==> src/rtl/ddr5_cmd_sequencer_pkg.sv <==
// ============================================================================
// ddr5_pkg : shared DDR5 command/request types and default timing values
// Rev 1.0  : initial release
// ============================================================================
`default_nettype none

package ddr5_pkg;

  typedef enum logic [2:0] {
    CMD_NOP  = 3'd0,
    CMD_ACT0 = 3'd1,
    CMD_ACT1 = 3'd2,
    CMD_RD0  = 3'd3,
    CMD_RD1  = 3'd4,
    CMD_WR0  = 3'd5,
    CMD_WR1  = 3'd6,
    CMD_PRE  = 3'd7
  } cmd_e;

  typedef enum logic [1:0] {
    OPN_READ    = 2'd0,
    OPN_WRITE   = 2'd1,
    OPN_IFETCH  = 2'd2,
    OPN_ILLEGAL = 2'd3
  } opn_e;

  typedef struct packed {
    opn_e        opn;
    logic [2:0]  bg;
    logic [1:0]  ba;
    logic [15:0] row;
    logic [9:0]  col;
  } req_t;

  typedef enum logic [3:0] {
    ST_IDLE     = 4'd0,
    ST_ACT0     = 4'd1,
    ST_ACT1     = 4'd2,
    ST_WAIT_RCD = 4'd3,
    ST_CAS0     = 4'd4,
    ST_CAS1     = 4'd5,
    ST_WAIT_PRE = 4'd6,
    ST_PRE      = 4'd7,
    ST_WAIT_RP  = 4'd8
  } state_e;

  localparam int DEF_T_RCD   = 39;
  localparam int DEF_T_RAS   = 76;
  localparam int DEF_T_RTP   = 18;
  localparam int DEF_T_CWL   = 38;
  localparam int DEF_T_BURST = 8;
  localparam int DEF_T_WR    = 48;
  localparam int DEF_T_RP    = 39;
  localparam int DEF_CNT_W   = 8;

  function automatic logic is_write(input opn_e opn);
    return (opn == OPN_WRITE);
  endfunction

endpackage

`default_nettype wire

==> src/rtl/ddr5_cmd_sequencer_timing_cnt.sv <==
// ============================================================================
// ddr5_timing_cnt : saturating down-counter stepped by the DRAM tick
// Rev 1.0 : initial release
// ============================================================================
`default_nettype none

module ddr5_timing_cnt #(
  parameter int CNT_W = 8
) (
  input  logic             clk,
  input  logic             rst,
  input  logic             load,
  input  logic [CNT_W-1:0] load_val,
  input  logic             tick,
  output logic             zero
);

  logic [CNT_W-1:0] cnt_q;
  logic [CNT_W-1:0] cnt_d;

  always_comb begin
    cnt_d = cnt_q;
    if (load) begin
      cnt_d = load_val;
    end else if (tick && (cnt_q != '0)) begin
      cnt_d = cnt_q - 1'b1;
    end
  end

  always_ff @(posedge clk) begin
    if (rst) begin
      cnt_q <= '0;
    end else begin
      cnt_q <= cnt_d;
    end
  end

  assign zero = (cnt_q == '0);

endmodule

`default_nettype wire

==> src/rtl/ddr5_cmd_sequencer.sv <==
// ============================================================================
// ddr5_cmd_sequencer : expands one request into ACT0/ACT1/CAS0/CAS1/PRE
// Rev 1.0 : initial release
// ============================================================================
`default_nettype none

module ddr5_cmd_sequencer
  import ddr5_pkg::*;
#(
  parameter int T_RCD   = DEF_T_RCD,
  parameter int T_RAS   = DEF_T_RAS,
  parameter int T_RTP   = DEF_T_RTP,
  parameter int T_CWL   = DEF_T_CWL,
  parameter int T_BURST = DEF_T_BURST,
  parameter int T_WR    = DEF_T_WR,
  parameter int T_RP    = DEF_T_RP,
  parameter int CNT_W   = DEF_CNT_W
) (
  input  logic        clk,
  input  logic        rst,
  input  logic        req_valid,
  output logic        req_ready,
  input  logic [1:0]  req_opn,
  input  logic [2:0]  req_bg,
  input  logic [1:0]  req_ba,
  input  logic [15:0] req_row,
  input  logic [9:0]  req_col,
  output logic        cmd_valid,
  output logic [2:0]  cmd_code,
  output logic [2:0]  cmd_bg,
  output logic [1:0]  cmd_ba,
  output logic [15:0] cmd_row,
  output logic [9:0]  cmd_col,
  output logic        req_err
);

  // Counters are loaded one short: a wait state hands over to its issuing
  // state in the non-tick cycle before the tick on which the command goes out.
  localparam logic [CNT_W-1:0] RCD_LD = CNT_W'(T_RCD - 1);
  localparam logic [CNT_W-1:0] RAS_LD = CNT_W'(T_RAS - 1);
  localparam logic [CNT_W-1:0] RTP_LD = CNT_W'(T_RTP - 1);
  localparam logic [CNT_W-1:0] WRR_LD = CNT_W'(T_CWL + T_BURST + T_WR - 1);
  localparam logic [CNT_W-1:0] RP_LD  = CNT_W'(T_RP - 1);

  state_e           state_q, state_d;
  req_t             req_q, req_d;
  logic             phase_q, phase_d;
  logic             err_q, err_d;
  logic             tick, transfer, legal, wr;
  logic             ras_load, cas_load, ras_zero, cas_zero;
  logic [CNT_W-1:0] cas_val;

  assign tick      = ~phase_q;
  assign req_ready = (state_q == ST_IDLE);
  assign transfer  = req_valid && req_ready;
  assign legal     = (opn_e'(req_opn) != OPN_ILLEGAL);
  assign wr        = is_write(req_q.opn);
  assign req_err   = err_q;

  always_comb begin
    phase_d = ~phase_q;
    err_d   = transfer && !legal;
    req_d   = req_q;
    if (transfer && legal) begin
      req_d = '{opn: opn_e'(req_opn), bg: req_bg, ba: req_ba, row: req_row, col: req_col};
    end
  end

  always_ff @(posedge clk) begin
    if (rst) begin
      state_q <= ST_IDLE;
      req_q   <= '0;
      phase_q <= 1'b0;
      err_q   <= 1'b0;
    end else begin
      state_q <= state_d;
      req_q   <= req_d;
      phase_q <= phase_d;
      err_q   <= err_d;
    end
  end

  always_comb begin
    state_d = state_q;
    unique case (state_q)
      ST_IDLE:     if (transfer && legal) state_d = ST_ACT0;
      ST_ACT0:     if (tick) state_d = ST_ACT1;
      ST_ACT1:     if (tick) state_d = ST_WAIT_RCD;
      ST_WAIT_RCD: if (cas_zero) state_d = ST_CAS0;
      ST_CAS0:     if (tick) state_d = ST_CAS1;
      ST_CAS1:     if (tick) state_d = ST_WAIT_PRE;
      ST_WAIT_PRE: if (ras_zero && cas_zero) state_d = ST_PRE;
      ST_PRE:      if (tick) state_d = ST_WAIT_RP;
      ST_WAIT_RP:  if (cas_zero) state_d = ST_IDLE;
      default:     state_d = ST_IDLE;
    endcase
  end

  always_comb begin
    cmd_valid = 1'b0;
    cmd_code  = CMD_NOP;
    cmd_bg    = '0;
    cmd_ba    = '0;
    cmd_row   = '0;
    cmd_col   = '0;
    ras_load  = 1'b0;
    cas_load  = 1'b0;
    cas_val   = RCD_LD;
    if (tick) begin
      unique case (state_q)
        ST_ACT0: begin
          cmd_valid = 1'b1;
          cmd_code  = CMD_ACT0;
          cmd_row   = req_q.row;
          ras_load  = 1'b1;
          cas_load  = 1'b1;
          cas_val   = RCD_LD;
        end
        ST_ACT1: begin
          cmd_valid = 1'b1;
          cmd_code  = CMD_ACT1;
          cmd_row   = req_q.row;
        end
        ST_CAS0: begin
          cmd_valid = 1'b1;
          cmd_code  = wr ? CMD_WR0 : CMD_RD0;
          cmd_col   = req_q.col;
          cas_load  = 1'b1;
          cas_val   = wr ? WRR_LD : RTP_LD;
        end
        ST_CAS1: begin
          cmd_valid = 1'b1;
          cmd_code  = wr ? CMD_WR1 : CMD_RD1;
          cmd_col   = req_q.col;
        end
        ST_PRE: begin
          cmd_valid = 1'b1;
          cmd_code  = CMD_PRE;
          cas_load  = 1'b1;
          cas_val   = RP_LD;
        end
        default: ;
      endcase
    end
    if (cmd_valid) begin
      cmd_bg = req_q.bg;
      cmd_ba = req_q.ba;
    end
  end

  ddr5_timing_cnt #(.CNT_W(CNT_W)) u_ras_cnt (
    .clk      (clk),
    .rst      (rst),
    .load     (ras_load),
    .load_val (RAS_LD),
    .tick     (tick),
    .zero     (ras_zero)
  );

  ddr5_timing_cnt #(.CNT_W(CNT_W)) u_cas_cnt (
    .clk      (clk),
    .rst      (rst),
    .load     (cas_load),
    .load_val (cas_val),
    .tick     (tick),
    .zero     (cas_zero)
  );

endmodule

`default_nettype wire

==> config.mk <==
export PLATFORM = asap7
export DESIGN_NAME = ddr5_cmd_sequencer
export DESIGN_NICKNAME = d
export VERILOG_FILES = /design/src/rtl/ddr5_cmd_sequencer_pkg.sv /design/src/rtl/ddr5_cmd_sequencer_timing_cnt.sv /design/src/rtl/ddr5_cmd_sequencer.sv
export SDC_FILE = /design/constraint.sdc
export NUM_CORES = 1
export LEC_CHECK = 0
export BUFFER_PORTS_ARGS = -buffer_cell BUFx2_ASAP7_75t_R
export CORE_ASPECT_RATIO = 0.75
export CORE_MARGIN = 1.5
export CORE_UTILIZATION = 35
export CORNER = TC
export DETAILED_ROUTE_END_ITERATION = 10
export GPL_TIMING_DRIVEN = 0
export PLACE_DENSITY = 0.7
export SYNTH_ARGS = -nofsm -noshare
export SYNTH_HDL_FRONTEND = slang
export SYNTH_SLANG_ARGS = --single-unit
==> constraint.sdc <==
# times in ps, capacitances in fF
create_clock -name clk -period 262 [get_ports clk]
set_clock_uncertainty 10 [all_clocks]
set_input_delay 13.1 -clock clk [delete_from_list [all_inputs] [get_ports clk]]
set_output_delay 13.1 -clock clk [all_outputs]
set_load 2 [all_outputs]
==> asap7_excerpts/config.mk <==
# Excerpt of asap7/config.mk
# The design's config.mk overrides what is set with ?=.
export DONT_USE_CELLS          = *x1p*_ASAP7* *xp*_ASAP7*
export DONT_USE_CELLS          += SDF* ICG*
export MIN_ROUTING_LAYER       ?= M2
export MIN_CLK_ROUTING_LAYER   ?= M4
export MAX_ROUTING_LAYER       ?= M7
==> asap7_excerpts/tech.lef <==
# Excerpt of asap7/lef/asap7_tech_1x_201209.lef
LAYER M2
  TYPE ROUTING ;
  DIRECTION HORIZONTAL ;
  WIDTH 0.018 ;
  PITCH 0.045 0.036 ;
END M2
LAYER M3
  TYPE ROUTING ;
  DIRECTION VERTICAL ;
  PITCH 0.036 ;
  WIDTH 0.018 ;
END M3
LAYER M4
  TYPE ROUTING ;
  DIRECTION HORIZONTAL ;
  PITCH 0.048 ;
  WIDTH 0.024 ;
END M4
LAYER M5
  TYPE ROUTING ;
  DIRECTION VERTICAL ;
  PITCH 0.048 ;
  WIDTH 0.024 ;
END M5
LAYER M6
  TYPE ROUTING ;
  DIRECTION HORIZONTAL ;
  PITCH 0.064 ;
  WIDTH 0.032 ;
END M6
LAYER M7
  TYPE ROUTING ;
  DIRECTION VERTICAL ;
  PITCH 0.064 ;
  WIDTH 0.032 ;
  TYPE ROUTING ;
  DIRECTION VERTICAL ;
END M7
# Excerpt of asap7/lef/asap7sc7p5t_28_R_1x_220121a.lef
SITE asap7sc7p5t
  CLASS CORE ;
  SIZE 0.054 BY 0.270 ;
END asap7sc7p5t
==> asap7_excerpts/setRC.tcl <==
# Excerpt of asap7/setRC.tcl
# Resistance in kohm and capacitance in fF, per um of wire. Final timing uses extracted values instead.
set_layer_rc -layer M2 -resistance 4.62311E-02 -capacitance 1.84542E-01
set_layer_rc -layer M3 -resistance 3.63251E-02 -capacitance 1.53955E-01
set_layer_rc -layer M4 -resistance 2.03083E-02 -capacitance 1.89434E-01
set_layer_rc -layer M5 -resistance 1.93005E-02 -capacitance 1.71593E-01
set_layer_rc -layer M6 -resistance 1.18619E-02 -capacitance 1.76146E-01
set_layer_rc -layer M7 -resistance 1.25311E-02 -capacitance 1.47030E-01
set_wire_rc -signal -resistance 3.23151E-02 -capacitance 1.73323E-01
set_wire_rc -clock -resistance 5.13971E-02 -capacitance 1.44549E-01
==> asap7_excerpts/cells.lib <==
/* Parts of the Liberty data used for synthesis and timing (excerpt, values as in the source).
   Cells: for some kinds of gate, the type with the most total area after synthesis of run 1. It
   also covers part of the worst setup path after layout of run 1. Some of that path's arcs have
   their delay table, with only the index points near the path's slews and loads. Of an arc's
   conditions, only those that set its delay on the path are kept. Units and nominal conditions, the
   same in each file, are given once. Other cells, attributes and tables are omitted. */
/* asap7/lib/NLDM/asap7sc7p5t_INVBUF_RVT_TT_nldm_220122.lib.gz */
library (asap7sc7p5t_INVBUF_RVT_TT_nldm_211120) {
  delay_model : table_lookup;
  capacitive_load_unit (1,ff);
  leakage_power_unit : "1pW";
  time_unit : "1ps";
  voltage_unit : "1V";
  nom_temperature : 25;
  nom_voltage : 0.7;
  operating_conditions (PVT_0P7V_25C) {
    process : 1;
    temperature : 25;
    voltage : 0.7;
  }
  lu_table_template (delay_template_7x7_x1) {
    variable_1 : input_net_transition;
    variable_2 : total_output_net_capacitance;
  }
  cell (BUFx6f_ASAP7_75t_R) {
    area : 0.1458;
    pin (Y) {
      direction : output;
      function : "A";
      max_capacitance : 184.32;
      timing () {
        related_pin : "A";
        timing_sense : positive_unate;
        timing_type : combinational;
        cell_rise (delay_template_7x7_x1) {
          index_1 ("20, 40, 80");
          index_2 ("2.88, 5.76, 11.52, 23.04");
          values ( \
            "19.7255, 22.1322, 26.3731, 34.3126", \
            "24.7103, 27.1907, 31.4782, 39.4574", \
            "31.5073, 34.1041, 38.4662, 46.4557" \
          );
        }
      }
    }
    pin (A) {
      direction : input;
      capacitance : 1.20287;
      rise_capacitance : 1.20169;
      fall_capacitance : 1.20287;
    }
  }
  cell (INVx3_ASAP7_75t_R) {
    area : 0.0729;
    pin (Y) {
      direction : output;
      function : "!A";
      max_capacitance : 92.16;
      timing () {
        related_pin : "A";
        timing_sense : negative_unate;
        timing_type : combinational;
        cell_fall (delay_template_7x7_x1) {
          index_1 ("10, 20, 40");
          index_2 ("1.44, 2.88");
          values ( \
            "6.43062, 8.34563", \
            "8.38607, 10.9878", \
            "10.9016, 14.5221" \
          );
        }
      }
    }
    pin (A) {
      direction : input;
      capacitance : 1.76686;
      rise_capacitance : 1.76574;
      fall_capacitance : 1.76686;
    }
  }
}
/* asap7/lib/NLDM/asap7sc7p5t_OA_RVT_TT_nldm_211120.lib.gz */
library (asap7sc7p5t_OA_RVT_TT_nldm_211120) {
  lu_table_template (delay_template_7x7_x1) {
    variable_1 : input_net_transition;
    variable_2 : total_output_net_capacitance;
  }
  cell (OA211x2_ASAP7_75t_R) {
    area : 0.11664;
    leakage_power () {
      value : 158.446;
    }
    pin (Y) {
      direction : output;
      function : "(A1 * B * C) + (A2 * B * C)";
      max_capacitance : 92.16;
      timing () {
        related_pin : "B";
        timing_sense : positive_unate;
        timing_type : combinational;
        when : "(A1 * A2 * C)";
        cell_fall (delay_template_7x7_x1) {
          index_1 ("5, 10, 20");
          index_2 ("2.88, 5.76");
          values ( \
            "39.0991, 45.5272", \
            "40.8781, 47.2683", \
            "44.159, 50.5925" \
          );
        }
      }
    }
    pin (A1) {
      direction : input;
      capacitance : 0.488092;
      rise_capacitance : 0.483123;
      fall_capacitance : 0.488092;
    }
    pin (A2) {
      direction : input;
      capacitance : 0.516908;
      rise_capacitance : 0.516651;
      fall_capacitance : 0.516908;
    }
    pin (B) {
      direction : input;
      capacitance : 0.393812;
      rise_capacitance : 0.393812;
      fall_capacitance : 0.387549;
    }
    pin (C) {
      direction : input;
      capacitance : 0.404454;
      rise_capacitance : 0.404454;
      fall_capacitance : 0.395856;
    }
  }
}
/* asap7/lib/NLDM/asap7sc7p5t_SEQ_RVT_TT_nldm_220123.lib */
library (asap7sc7p5t_SEQ_RVT_TT_nldm_220123) {
  lu_table_template (delay_template_7x7) {
    variable_1 : input_net_transition;
    variable_2 : total_output_net_capacitance;
  }
  cell (DFFHQNx1_ASAP7_75t_R) {
    area : 0.2916;
    leakage_power () {
      value : 229.737;
    }
    pin (QN) {
      direction : output;
      function : "IQN";
      max_capacitance : 46.08;
      timing () {
        related_pin : "CLK";
        timing_sense : non_unate;
        timing_type : rising_edge;
        cell_rise (delay_template_7x7) {
          index_1 ("10, 20, 40");
          index_2 ("0.72, 1.44, 2.88");
          values ( \
            "48.6113, 53.4897, 61.4278", \
            "51.8696, 56.7494, 64.6866", \
            "57.2704, 62.1524, 70.0953" \
          );
        }
      }
    }
    pin (CLK) {
      direction : input;
      capacitance : 0.474736;
      rise_capacitance : 0.474467;
      fall_capacitance : 0.474736;
    }
    pin (D) {
      direction : input;
      capacitance : 0.558822;
      rise_capacitance : 0.558822;
      fall_capacitance : 0.555706;
    }
    ff (IQN,IQNN) {
      clocked_on : "CLK";
      next_state : "!D";
    }
  }
}
/* asap7/lib/NLDM/asap7sc7p5t_SIMPLE_RVT_TT_nldm_211120.lib.gz */
library (asap7sc7p5t_SIMPLE_RVT_TT_nldm_211120) {
  lu_table_template (delay_template_7x7_x1) {
    variable_1 : input_net_transition;
    variable_2 : total_output_net_capacitance;
  }
  cell (NAND2x1_ASAP7_75t_R) {
    area : 0.08748;
    leakage_power () {
      value : 91.2355;
    }
    pin (Y) {
      direction : output;
      function : "(!A) + (!B)";
      max_capacitance : 46.08;
    }
    pin (A) {
      direction : input;
      capacitance : 0.990183;
      rise_capacitance : 0.990183;
      fall_capacitance : 0.953971;
    }
    pin (B) {
      direction : input;
      capacitance : 0.990331;
      rise_capacitance : 0.988843;
      fall_capacitance : 0.990331;
    }
  }
  cell (NAND2x2_ASAP7_75t_R) {
    area : 0.1458;
    pin (Y) {
      direction : output;
      function : "(!A) + (!B)";
      max_capacitance : 92.16;
      timing () {
        related_pin : "B";
        timing_sense : negative_unate;
        timing_type : combinational;
        cell_rise (delay_template_7x7_x1) {
          index_1 ("20, 40");
          index_2 ("2.88, 5.76, 11.52");
          values ( \
            "16.9193, 22.8014, 34.3481", \
            "22.6464, 30.0821, 42.0118" \
          );
        }
      }
    }
    pin (A) {
      direction : input;
      capacitance : 1.92205;
      rise_capacitance : 1.92205;
      fall_capacitance : 1.84754;
    }
    pin (B) {
      direction : input;
      capacitance : 2.03952;
      rise_capacitance : 2.03814;
      fall_capacitance : 2.03952;
    }
  }
  cell (NOR2x1_ASAP7_75t_R) {
    area : 0.08748;
    leakage_power () {
      value : 82.0628;
    }
    pin (Y) {
      direction : output;
      function : "(!A * !B)";
      max_capacitance : 46.08;
      timing () {
        related_pin : "B";
        timing_sense : negative_unate;
        timing_type : combinational;
        cell_fall (delay_template_7x7_x1) {
          index_1 ("40, 80");
          index_2 ("0.72, 1.44");
          values ( \
            "15.2783, 19.5744", \
            "20.1884, 25.9605" \
          );
        }
      }
    }
    pin (A) {
      direction : input;
      capacitance : 1.00136;
      rise_capacitance : 0.963743;
      fall_capacitance : 1.00136;
    }
    pin (B) {
      direction : input;
      capacitance : 1.01718;
      rise_capacitance : 1.01718;
      fall_capacitance : 1.01471;
    }
  }
  cell (OR3x1_ASAP7_75t_R) {
    area : 0.08748;
    pin (Y) {
      direction : output;
      function : "(A) + (B) + (C)";
      max_capacitance : 46.08;
      timing () {
        related_pin : "B";
        timing_sense : positive_unate;
        timing_type : combinational;
        cell_fall (delay_template_7x7_x1) {
          index_1 ("5, 10, 20");
          index_2 ("0.72, 1.44");
          values ( \
            "27.4302, 31.0292", \
            "28.5706, 32.1562", \
            "30.9661, 34.5532" \
          );
        }
      }
    }
    pin (A) {
      direction : input;
      capacitance : 0.591509;
      rise_capacitance : 0.591509;
      fall_capacitance : 0.589412;
    }
    pin (B) {
      direction : input;
      capacitance : 0.553062;
      rise_capacitance : 0.541743;
      fall_capacitance : 0.553062;
    }
    pin (C) {
      direction : input;
      capacitance : 0.553348;
      rise_capacitance : 0.540973;
      fall_capacitance : 0.553348;
    }
  }
}
Yosys cells after proc, flatten, opt, wreduce, memory -nomap -nowiden

Index checks and enable logic that the tools add are counted.

Add/sub/neg operators: 2
Eq/ne operators: 19
Muxes and demuxes: 33
Reduce and logical (&&, ||, !) cells: 20
Shifts and indexed selects: 0
Bitwise logic cells: 1
Divide/modulo/power cells: 0
Magnitude comparators: 0
$mul: 0

Operators with widths:

| operator            | number |
|---|---|
| $mux 4              | 9 |
| $pmux 4 s9          | 1 |
| $mux 7              | 5 |
| $mux 16             | 2 |
| $mux 10             | 2 |
| $ne 2x2->1 const B  | 9 |
| $eq 4x3->1 const B  | 4 |
| $logic_not 8->1     | 2 |
| $mux 8              | 2 |
| $reduce_bool 8->1   | 2 |
| $sub 8x1->8 const B | 2 |
| $pmux 3 s5          | 1 |
| $mux 3              | 3 |
| $reduce_and 9->1    | 1 |
| $eq 4x2->1 const B  | 2 |
| $logic_and 1x1->1   | 6 |
| $mux 1              | 6 |
| $reduce_or 2->1     | 3 |
| $reduce_or 5->1     | 1 |
| $eq 4x1->1 const B  | 1 |
| $eq 4x4->1 const B  | 1 |
| $logic_not 4->1     | 1 |
| $mux 2              | 2 |
| $reduce_bool 2->1   | 2 |
| 5 further kinds     | 5 |

Word-level logic and storage cells: 86
Bits in read-only memories: 0
Output and inout port bits: 37
Memories kept: 0
Input port bits: 36
Latch bits: 0
Register bits after elaboration: 55
RAM bits: 0

Longest topological paths before layout

Gate-level depths: netlist of run 1.

Depth after elaboration: 5
Depth in mapped cells: 9
Depth with buffers taken out: 7

Hierarchy

Synthesis of run 1 repeated with hierarchy kept, for this count alone.

Cells, all modules: 353
Area, all modules: 45.140 um2

Modules (own cells, without submodules):

| module             | cells an instance | area each (um2) | instances | sequential area each (um2) |
|---|---|---|---|---|
| ddr5_cmd_sequencer | 225               | 28.810          | 1         | 11.372 |
| ddr5_timing_cnt    | 64                | 8.165           | 2         | 2.333 |

Worst setup path before layout of run 1

No wires, ideal clock.

Path type: flip-flop to flip-flop
Start: register state_q[1]
End: register state_q[2]
Buffers on the path: 1
Arrival time: 258.7 ps
Clock period less this slack: 289.9 ps
Stages on the path, launching flop included: 7
Setup slack: -27.9 ps
Cell sequence: DFFHQNx1 -> BUFx3 -> OR3x1 -> OA211x2 -> AO22x1 -> OR5x1 -> OAI21x1

Cells in the longest elaborated chain, start to end: 5
Elaborated cells between the ends (all ways): 22

RTL lines:

| item                       | RTL line                                           | source |
|---|---|---|
| from (decl)                | ddr5_cmd_sequencer.sv:45                           | `state_e state_q, state_d;` |
| from (signal assigned)     | ddr5_cmd_sequencer.sv:76                           | `state_q <= state_d;` |
| $logic_not 4->1            | ddr5_cmd_sequencer.sv:54, ddr5_cmd_sequencer.sv:85 |  |
| $logic_and 1x1->1          | ddr5_cmd_sequencer.sv:55                           | `assign transfer = req_valid && req_ready;` |
| $logic_and 1x1->1          | ddr5_cmd_sequencer.sv:86                           | `ST_IDLE: if (transfer && legal) state_d = ST_ACT0;` |
| $ne 2x1->1 (no line)       | -                                                  |  |
| $reduce_and 9->1 (no line) | -                                                  |  |

Parallel ways exist; a longest one is shown, timed or not.
A chain may end at the register's enable or synchronous reset.

Final worst setup path of run 1

Start: register state_q[2]
End: output port cmd_bg[1]

Cells in the longest elaborated chain, start to end: 5
Elaborated cells between the ends (all ways): 9

RTL lines:

| item                               | RTL line                  | source |
|---|---|---|
| $eq 4x3->1 (tied with other cells) | ddr5_cmd_sequencer.sv:110 | `unique case (state_q)` |
| $reduce_or 5->1 (no line) (*)      | -                         |  |
| $mux 1 (*)                         | ddr5_cmd_sequencer.sv:110 |  |
| $mux 1 (*)                         | ddr5_cmd_sequencer.sv:109 | `if (tick) begin` |
| $mux 3 (*)                         | ddr5_cmd_sequencer.sv:145 | `if (cmd_valid) begin` |
| to (decl)                          | ddr5_cmd_sequencer.sv:30  | `output logic [2:0] cmd_bg,` |

Mark *: on every way between the ends. The rest lies on a longest branch, timed or not.

The excerpt's cells in the synthesized netlist of run 1

Instances and area:

| cell                          | number | total area (um2) |
|---|---|---|
| DFFHQNx1                      | 55     | 16.038 |
| OA211x2                       | 39     | 4.549 |
| NOR2x1                        | 40     | 3.499 |
| NAND2x1                       | 38     | 3.324 |
| BUFx6f                        | 6      | 0.875 |
| OR3x1                         | 4      | 0.350 |
| NAND2x2                       | 1      | 0.146 |
| types not in the excerpt (26) | 123    | 12.699 |
| total                         | 306    | 41.480 |

Worst setup path after layout of run 1, arc by arc

Extracted parasitics: loads include the wires, and delays are computed at the effective capacitance, not at the whole load.

Path type: flip-flop to output port
Launch clock arrival: 59.6 ps

Arc by arc:

| cell     | pins      | transitions  | input wire delay (ps) | input slew (ps) | load (fF) | arc delay (ps) |
|---|---|---|---|---|---|---|
| DFFHQNx1 | CLK -> QN | rise -> rise | 0.0                   | 30.9            | 1.89      | 62.1 |
| BUFx6f   | A -> Y    | rise -> rise | 0.2                   | 29.0            | 6.31      | 24.5 |
| INVx3    | A -> Y    | rise -> fall | 1.0                   | 14.7            | 1.27      | 7.1 |
| OR3x1    | B -> Y    | fall -> fall | 0.1                   | 6.8             | 0.68      | 27.6 |
| OA211x2  | B -> Y    | fall -> fall | 0.1                   | 11.5            | 2.90      | 41.3 |
| NAND2x2  | B -> Y    | fall -> rise | 0.2                   | 20.6            | 7.01      | 24.7 |
| NOR2x1   | B -> Y    | rise -> fall | 1.9                   | 41.9            | 0.79      | 15.9 |
| BUFx3    | A -> Y    | fall -> fall | 0.1                   | 17.3            | 2.42      | 22.4 |

Arrival time: 289.1 ps
Required time: 238.9 ps
Setup slack: -50.2 ps

==> results.txt, run 1 <==
area leader, netlist = DFFHQNx1
Initial Util = 36.1%
CP Launch Type = flip-flop
DR iter-0 viols = 76
final core utilization = 54.0%
CTS Sinks = 55
Sw Pwr = 536 uW
Least-Margin Pin Slew = 52.7 ps
placed cell count = 446
die height = 12.4 um
largest net degree at the start of global routing = 17
crit end category = primary output
Power Density = 22700 nW/um2
Period minus WS final = 312 ps
Comb pwr share = 58.8%
Achievable Freq = 3.20 GHz
GPL Wtd Cong = 0.530
net switching fraction of the power = 38.0%
max cap viols = 0
clock buffer depth = 2
non-filler instance count after layout = 554
sequential share of power = 32.1%
Critical Path Fanout Max = 6
grt total ovfl = 0
total track usage = 6.69%
Ports = 73
Yosys top cell area share = 38.7%
post-route ant nets = 0
flops & latches, synth = 55
fin crit share = 119%
clock share of power = 9.2%
Hold Fails Final Rpt = 0
Final #Nets = 521
Worst-path clk slew = 31 ps
CP Launch Point = state_q[2]
Slew Limit Fails = 0
Critical Path RT = 239 ps
Netlist cell types = 33
Die Footprint = 194 um2
number of synthesis warnings = 1
P_leak = 0.0637 uW
Final setup viols = 79
pre-CTS setup slack = -38.7 ps
first-pass GRT wire length = 1700 um
failing checks = setup timing
P_int = 876 uW
Post-Synthesis Cells = 306
H-tree depth = 2
smallest hold slack = 0.326 ps
DRC errors left = 0
clock buffer count from CTS = 5
number of global-route vias before repair = 3508
area grow syn2layout = 49.8%
clock latency on the worst-skew pair = 60 ps
worst hold path startpoint = rst
FP Rows = 34
PnR worst setup slack = -50.2 ps
Seq/Total Area, Yosys = 38.7%
I/O Buffers = 72
status = finished with violations
Via density = 6.52
die width = 15.6 um
core area = 115 um2
synthesized net count = 342
HPWL after DPL = 700 um
DR WL/cell = 1.95 um
CTS tree = done
Avg Cell Area, Syn = 0.136 um2
Cell Area, Synth = 41.5 um2
worst min path class = input port to flip-flop
share of cells above drive strength 1 = 64.8%
worst endpoint data arrival time = 289 ps
reg-to-reg startpoint = state_q[1]
Routed WL = 1080 um
DR pass1 iterations = 4
via count = 3612
most common cell after layout, fill and taps aside = BUFx2
synth top area cells = DFFHQNx1 39%, OA211x2 11%, NOR2x1 8.4%
Slew HR = 83.5%
worst vdd ir = 6.76 mV
most frequent cells in the layout = 113 x BUFx2, 55 x DFFHQNx1, 51 x BUFx3
crit path kind = flip-flop to primary output
Root Driver = BUFx4
# diodes = 0
RSZ-0062 raised after global routing = yes
area by class of cell:
cell class / instances / area, um2
well taps: 68 / 1.98
fillers: 521 / 52.9
repair buffers: 175 / 15.3
multi-input cells: 211 / 24.2
clock buffers: 7 / 0.700
inverters: 16 / 0.773
clock inverters: 1 / 0.102
flip-flops and latches: 55 / 16.0
plain buffers: 21 / 3.03
registers in the layout (all words and copies together) (netlist names):
signal	count
req_err	1
phase_q	1
req_q	33
state_q	4
u_ras_cnt.cnt_q	8
u_cas_cnt.cnt_q	8
worst max-delay path: stages (launching register included):
cell	delay (ps)
DFFHQNx1	62
BUFx6f	24
INVx3	7
OR3x1	28
OA211x2	41
NAND2x2	25
NOR2x1	16
BUFx3	22
cell usage after synthesis:
cell type / number
DFFHQNx1: 55
NOR2x1: 40
OA211x2: 39
NAND2x1: 38
INVx1: 14
AND2x2: 12
AND3x1: 12
BUFx2: 11
AO21x1: 10
AND4x1: 7
AO32x1: 7
OAI21x1: 7
AOI21x1: 6
BUFx6f: 6
XOR2x2: 5
BUFx12f: 4
OR3x1: 4
AND5x1: 3
BUFx3: 3
NAND3x1: 3
OR2x2: 3
OR5x1: 3
XNOR2x2: 3
OA21x2: 2
AO21x2: 1
AO22x1: 1
AO33x2: 1
AOI211x1: 1
INVx2: 1
INVx4: 1
NAND2x2: 1
OA22x2: 1
XOR2x1: 1
per-layer routing:
metal | part of all wire, % | global-route usage [%] | wire, um
M5 | 3.7 | 1.82 | 40
M7 | 0 | 0 | 0
M3 | 46 | 12.9 | 498
M2 | 42 | 15.9 | 456
M4 | 7.9 | 1.84 | 86
M6 | 0.092 | 0 | 1
kinds of logic after synthesis:
group           count (synthesis)  synth area share (%)
buf+inv                        40                  9.03
compound gates                 76                  20.9
flops                          55                  38.7
simple gates                  126                  27.9
xor+xnor                        9                  3.51
worst paths after layout:
kind / end / slack, ps / depth (start not counted)
worst min-delay path: u_ras_cnt.cnt_q[6] / 0.3 / 4
worst max-delay path: cmd_bg[1] / -50 / 7
worst min register to register: u_ras_cnt.cnt_q[7] / 41 / 1
worst max register to register: u_cas_cnt.cnt_q[3] / -32 / 9
power by group through the flow:
stage	Combinational (uW)	Clock (uW)	Sequential, uW
floorplan	575	0	458
global placement	655	0	463
detailed placement	662	0	465
CTS	812	131	450
global route	863	138	457
finish	830	129	453
through the flow:
step,instance area [um2],total power [uW],setup TNS [ps]
3_3_place_gp,50.5,1120,-1498
4_1_cts,61.2,1390,-2434
3_5_place_dp,50.5,1130,-1596
5_1_grt,62.1,1460,-2812
6_report,62.1,1410,-2228
2_1_floorplan,43.3,1030,-629
what timing repair did:
action	4_1_cts	5_1_grt
setup buffers	21	10
resized for setup	80	19
pin swaps	11	15
hold buffers	69	0
setup endpoints to repair	79	85
gates cloned	5	1
hold endpoints to repair	39	0
Note: power is estimated with default switching activity, not from simulation.
==> run 2: changes to the inputs <==
--- a/config.mk
+++ b/config.mk
@@ -7,7 +7,7 @@
 export LEC_CHECK = 0
 export BUFFER_PORTS_ARGS = -buffer_cell BUFx2_ASAP7_75t_R
 export CORE_ASPECT_RATIO = 0.75
-export CORE_MARGIN = 1.5
+export CORE_MARGIN = 1
 export CORE_UTILIZATION = 35
 export CORNER = TC
 export DETAILED_ROUTE_END_ITERATION = 10
==> results.txt, run 2 (synthesis results as in run 1) <==
CTS Sinks = 55 (unchanged)
I/O Buffers = 72 (unchanged)
Power Density = 22900 nW/um2 (+0.57%)
grt total ovfl = 0 (unchanged)
Final setup viols = 79 (unchanged)
# diodes = 0 (unchanged)
DR pass1 iterations = 3 (-1)
clock buffer depth = 2 (unchanged)
final core utilization = 56.0% (+2.0 points)
worst endpoint data arrival time = 300 ps (+10 ps)
Reg with most FFs = req_q
H-tree depth = 2 (unchanged)
Regs by FF count = req_q x33, u_cas_cnt.cnt_q x8, u_ras_cnt.cnt_q x8
reg-to-reg startpoint = state_q[1]
Critical Path RT = 239 ps (about the same)
worst vdd ir = 6.15 mV (-9.1%)
Period minus WS final = 323 ps (+10.4 ps)
max cap viols = 0 (unchanged)
post-route ant nets = 0 (unchanged)
Initial Util = 36.1% (unchanged)
M4 global-route usage = 2.17% (+0.33 points)
total track usage = 7.35% (+0.66 points)
number of global-route vias before repair = 3473 (-1.0%)
max FFs per register = 33 (unchanged)
Achievable Freq = 3.10 GHz (-3.2%)
pre-CTS setup slack = -34.4 ps (+4.24 ps)
first-pass GRT wire length = 1620 um (-4.6%)
fin crit share = 123% (+4.0 points)
CP Launch Type = flip-flop
M3 usage = 14.1% (+1.2 points)
TNS Setup = -2375 ps (-147 ps)
most frequent cells in the layout = 116 x BUFx2, 55 x DFFHQNx1, 44 x BUFx3
CTS tree = done
CP Launch Point = state_q[1]
post-layout instance area = 64.4 um2 (+3.7%)
GPL Wtd Cong = 0.535 (+1.1%)
clock latency on the worst-skew pair = 61 ps (about the same)
Hold Fails Final Rpt = 0 (unchanged)
FP Rows = 34 (unchanged)
Placement Cell Area = 50.5 um2 (unchanged)
Final #Nets = 529 (+1.5%)
crit path kind = flip-flop to primary output
Least-Margin Pin Slew = 55.2 ps (+2.50 ps)
Worst-path clk slew = 33 ps (about the same)
die height = 11.4 um (-8.0%)
Die Footprint = 167 um2 (-14%)
Tot Pwr = 1470 uW (+4.3%)
DR iter-0 viols = 78 (+2.6%)
PnR worst setup slack = -60.6 ps (-10.4 ps)
Routed WL = 1040 um (-4.1%)
fill count = 485 (-6.9%)
most common cell after layout, fill and taps aside = BUFx2
largest net degree at the start of global routing = 19 (+2)
worst hold path startpoint = rst
worst min path class = input port to flip-flop
Critical Path Fanout Max = 6 (unchanged)
status = finished with violations
P_leak = 0.0669 uW (+5.1%)
share of cells above drive strength 1 = 67.6% (+2.8 points)
Root Driver = BUFx4
DRC errors left = 0 (unchanged)
Slew Limit Fails = 0 (unchanged)
failing checks = setup timing
via count = 3635 (+0.64%)
Top Usage Layer GRT = M2
DR WL/cell = 1.85 um (-5.4%)
clock buffer count from CTS = 5 (unchanged)
Via density = 6.47 (-0.80%)
area grow syn2layout = 55.3%
Ports = 73 (unchanged)
HPWL after DPL = 662 um (-5.5%)
core area = 115 um2 (unchanged)
Slew HR = 82.7% (-0.78 points)
RSZ-0062 raised after global routing = yes
die width = 14.6 um (-6.4%)
crit end category = primary output
M2 Track Usage GR = 17.7% (+1.7 points)
[run 2: cell types whose count changed in the layout (fill, tap and decap cells not counted), moves of 3 or more]
cell    change
NOR2x1      -6
BUFx6f      +8
BUFx3       -7
BUFx2       +3
NOR2x2      +6
[run 2: repair_timing]
item	in CTS	in global routing
pin swaps	12	12
setup buffers	24	5
gates resized for setup	91	27
hold buffers	71	1
gates cloned	7	1
hold endpoints to repair	39	1
endpoints found under the setup margin	79	80
[run 2: layout make-up]
class	count	area, um2	share of cell area, %
buffer	23	3.21	4.98
clock buffer	5	0.510	0.792
clock inverter	3	0.496	0.770
inverter	16	0.802	1.25
multi-input combinational	211	24.9	38.6
sequential	55	16.0	24.9
tap	68	1.98	3.08
timing repair buffer	181	16.5	25.6
[run 2: final timing paths]
check	end	slack [ps]	depth (start not counted)
hold / removal	u_ras_cnt.cnt_q[6]	2	4
setup reg to reg	u_cas_cnt.cnt_q[3]	-32	9
hold reg to reg	u_ras_cnt.cnt_q[7]	42	1
setup / recovery	cmd_ba[0]	-61	6
[run 2: power breakdown]
group	switching (uW)	internal, uW	leakage (uW)
clock	86.4	41.9	0.000927
sequential	83.1	377	0.0124
combinational	393	491	0.0536
total	562	910	0.0669
[run 2: layer usage]
layer | routed length [um] | vias up
M7 | 0 | -
M6 | 0 | 0
M5 | 33 | 0
M4 | 86 | 52
M3 | 498 | 208
M2 | 420 | 1941
M1 | - | 1434
[run 2: critical path, cell delays in order, from the launching register on]
cell      delay [ps]
DFFHQNx1          74
BUFx6f            28
OR3x1             28
OA211x2           41
NAND2x2           26
NOR2x1            17
BUFx3             22
[run 2: stage by stage]
stage | hold slack [ps] | instances
3_5_place_dp | 35.3 | 446
5_1_grt | 0.244 | 562
2_1_floorplan | 9.85 | 306
3_3_place_gp | 34.7 | 446
4_1_cts | 0.471 | 556
6_report | 1.75 | 562
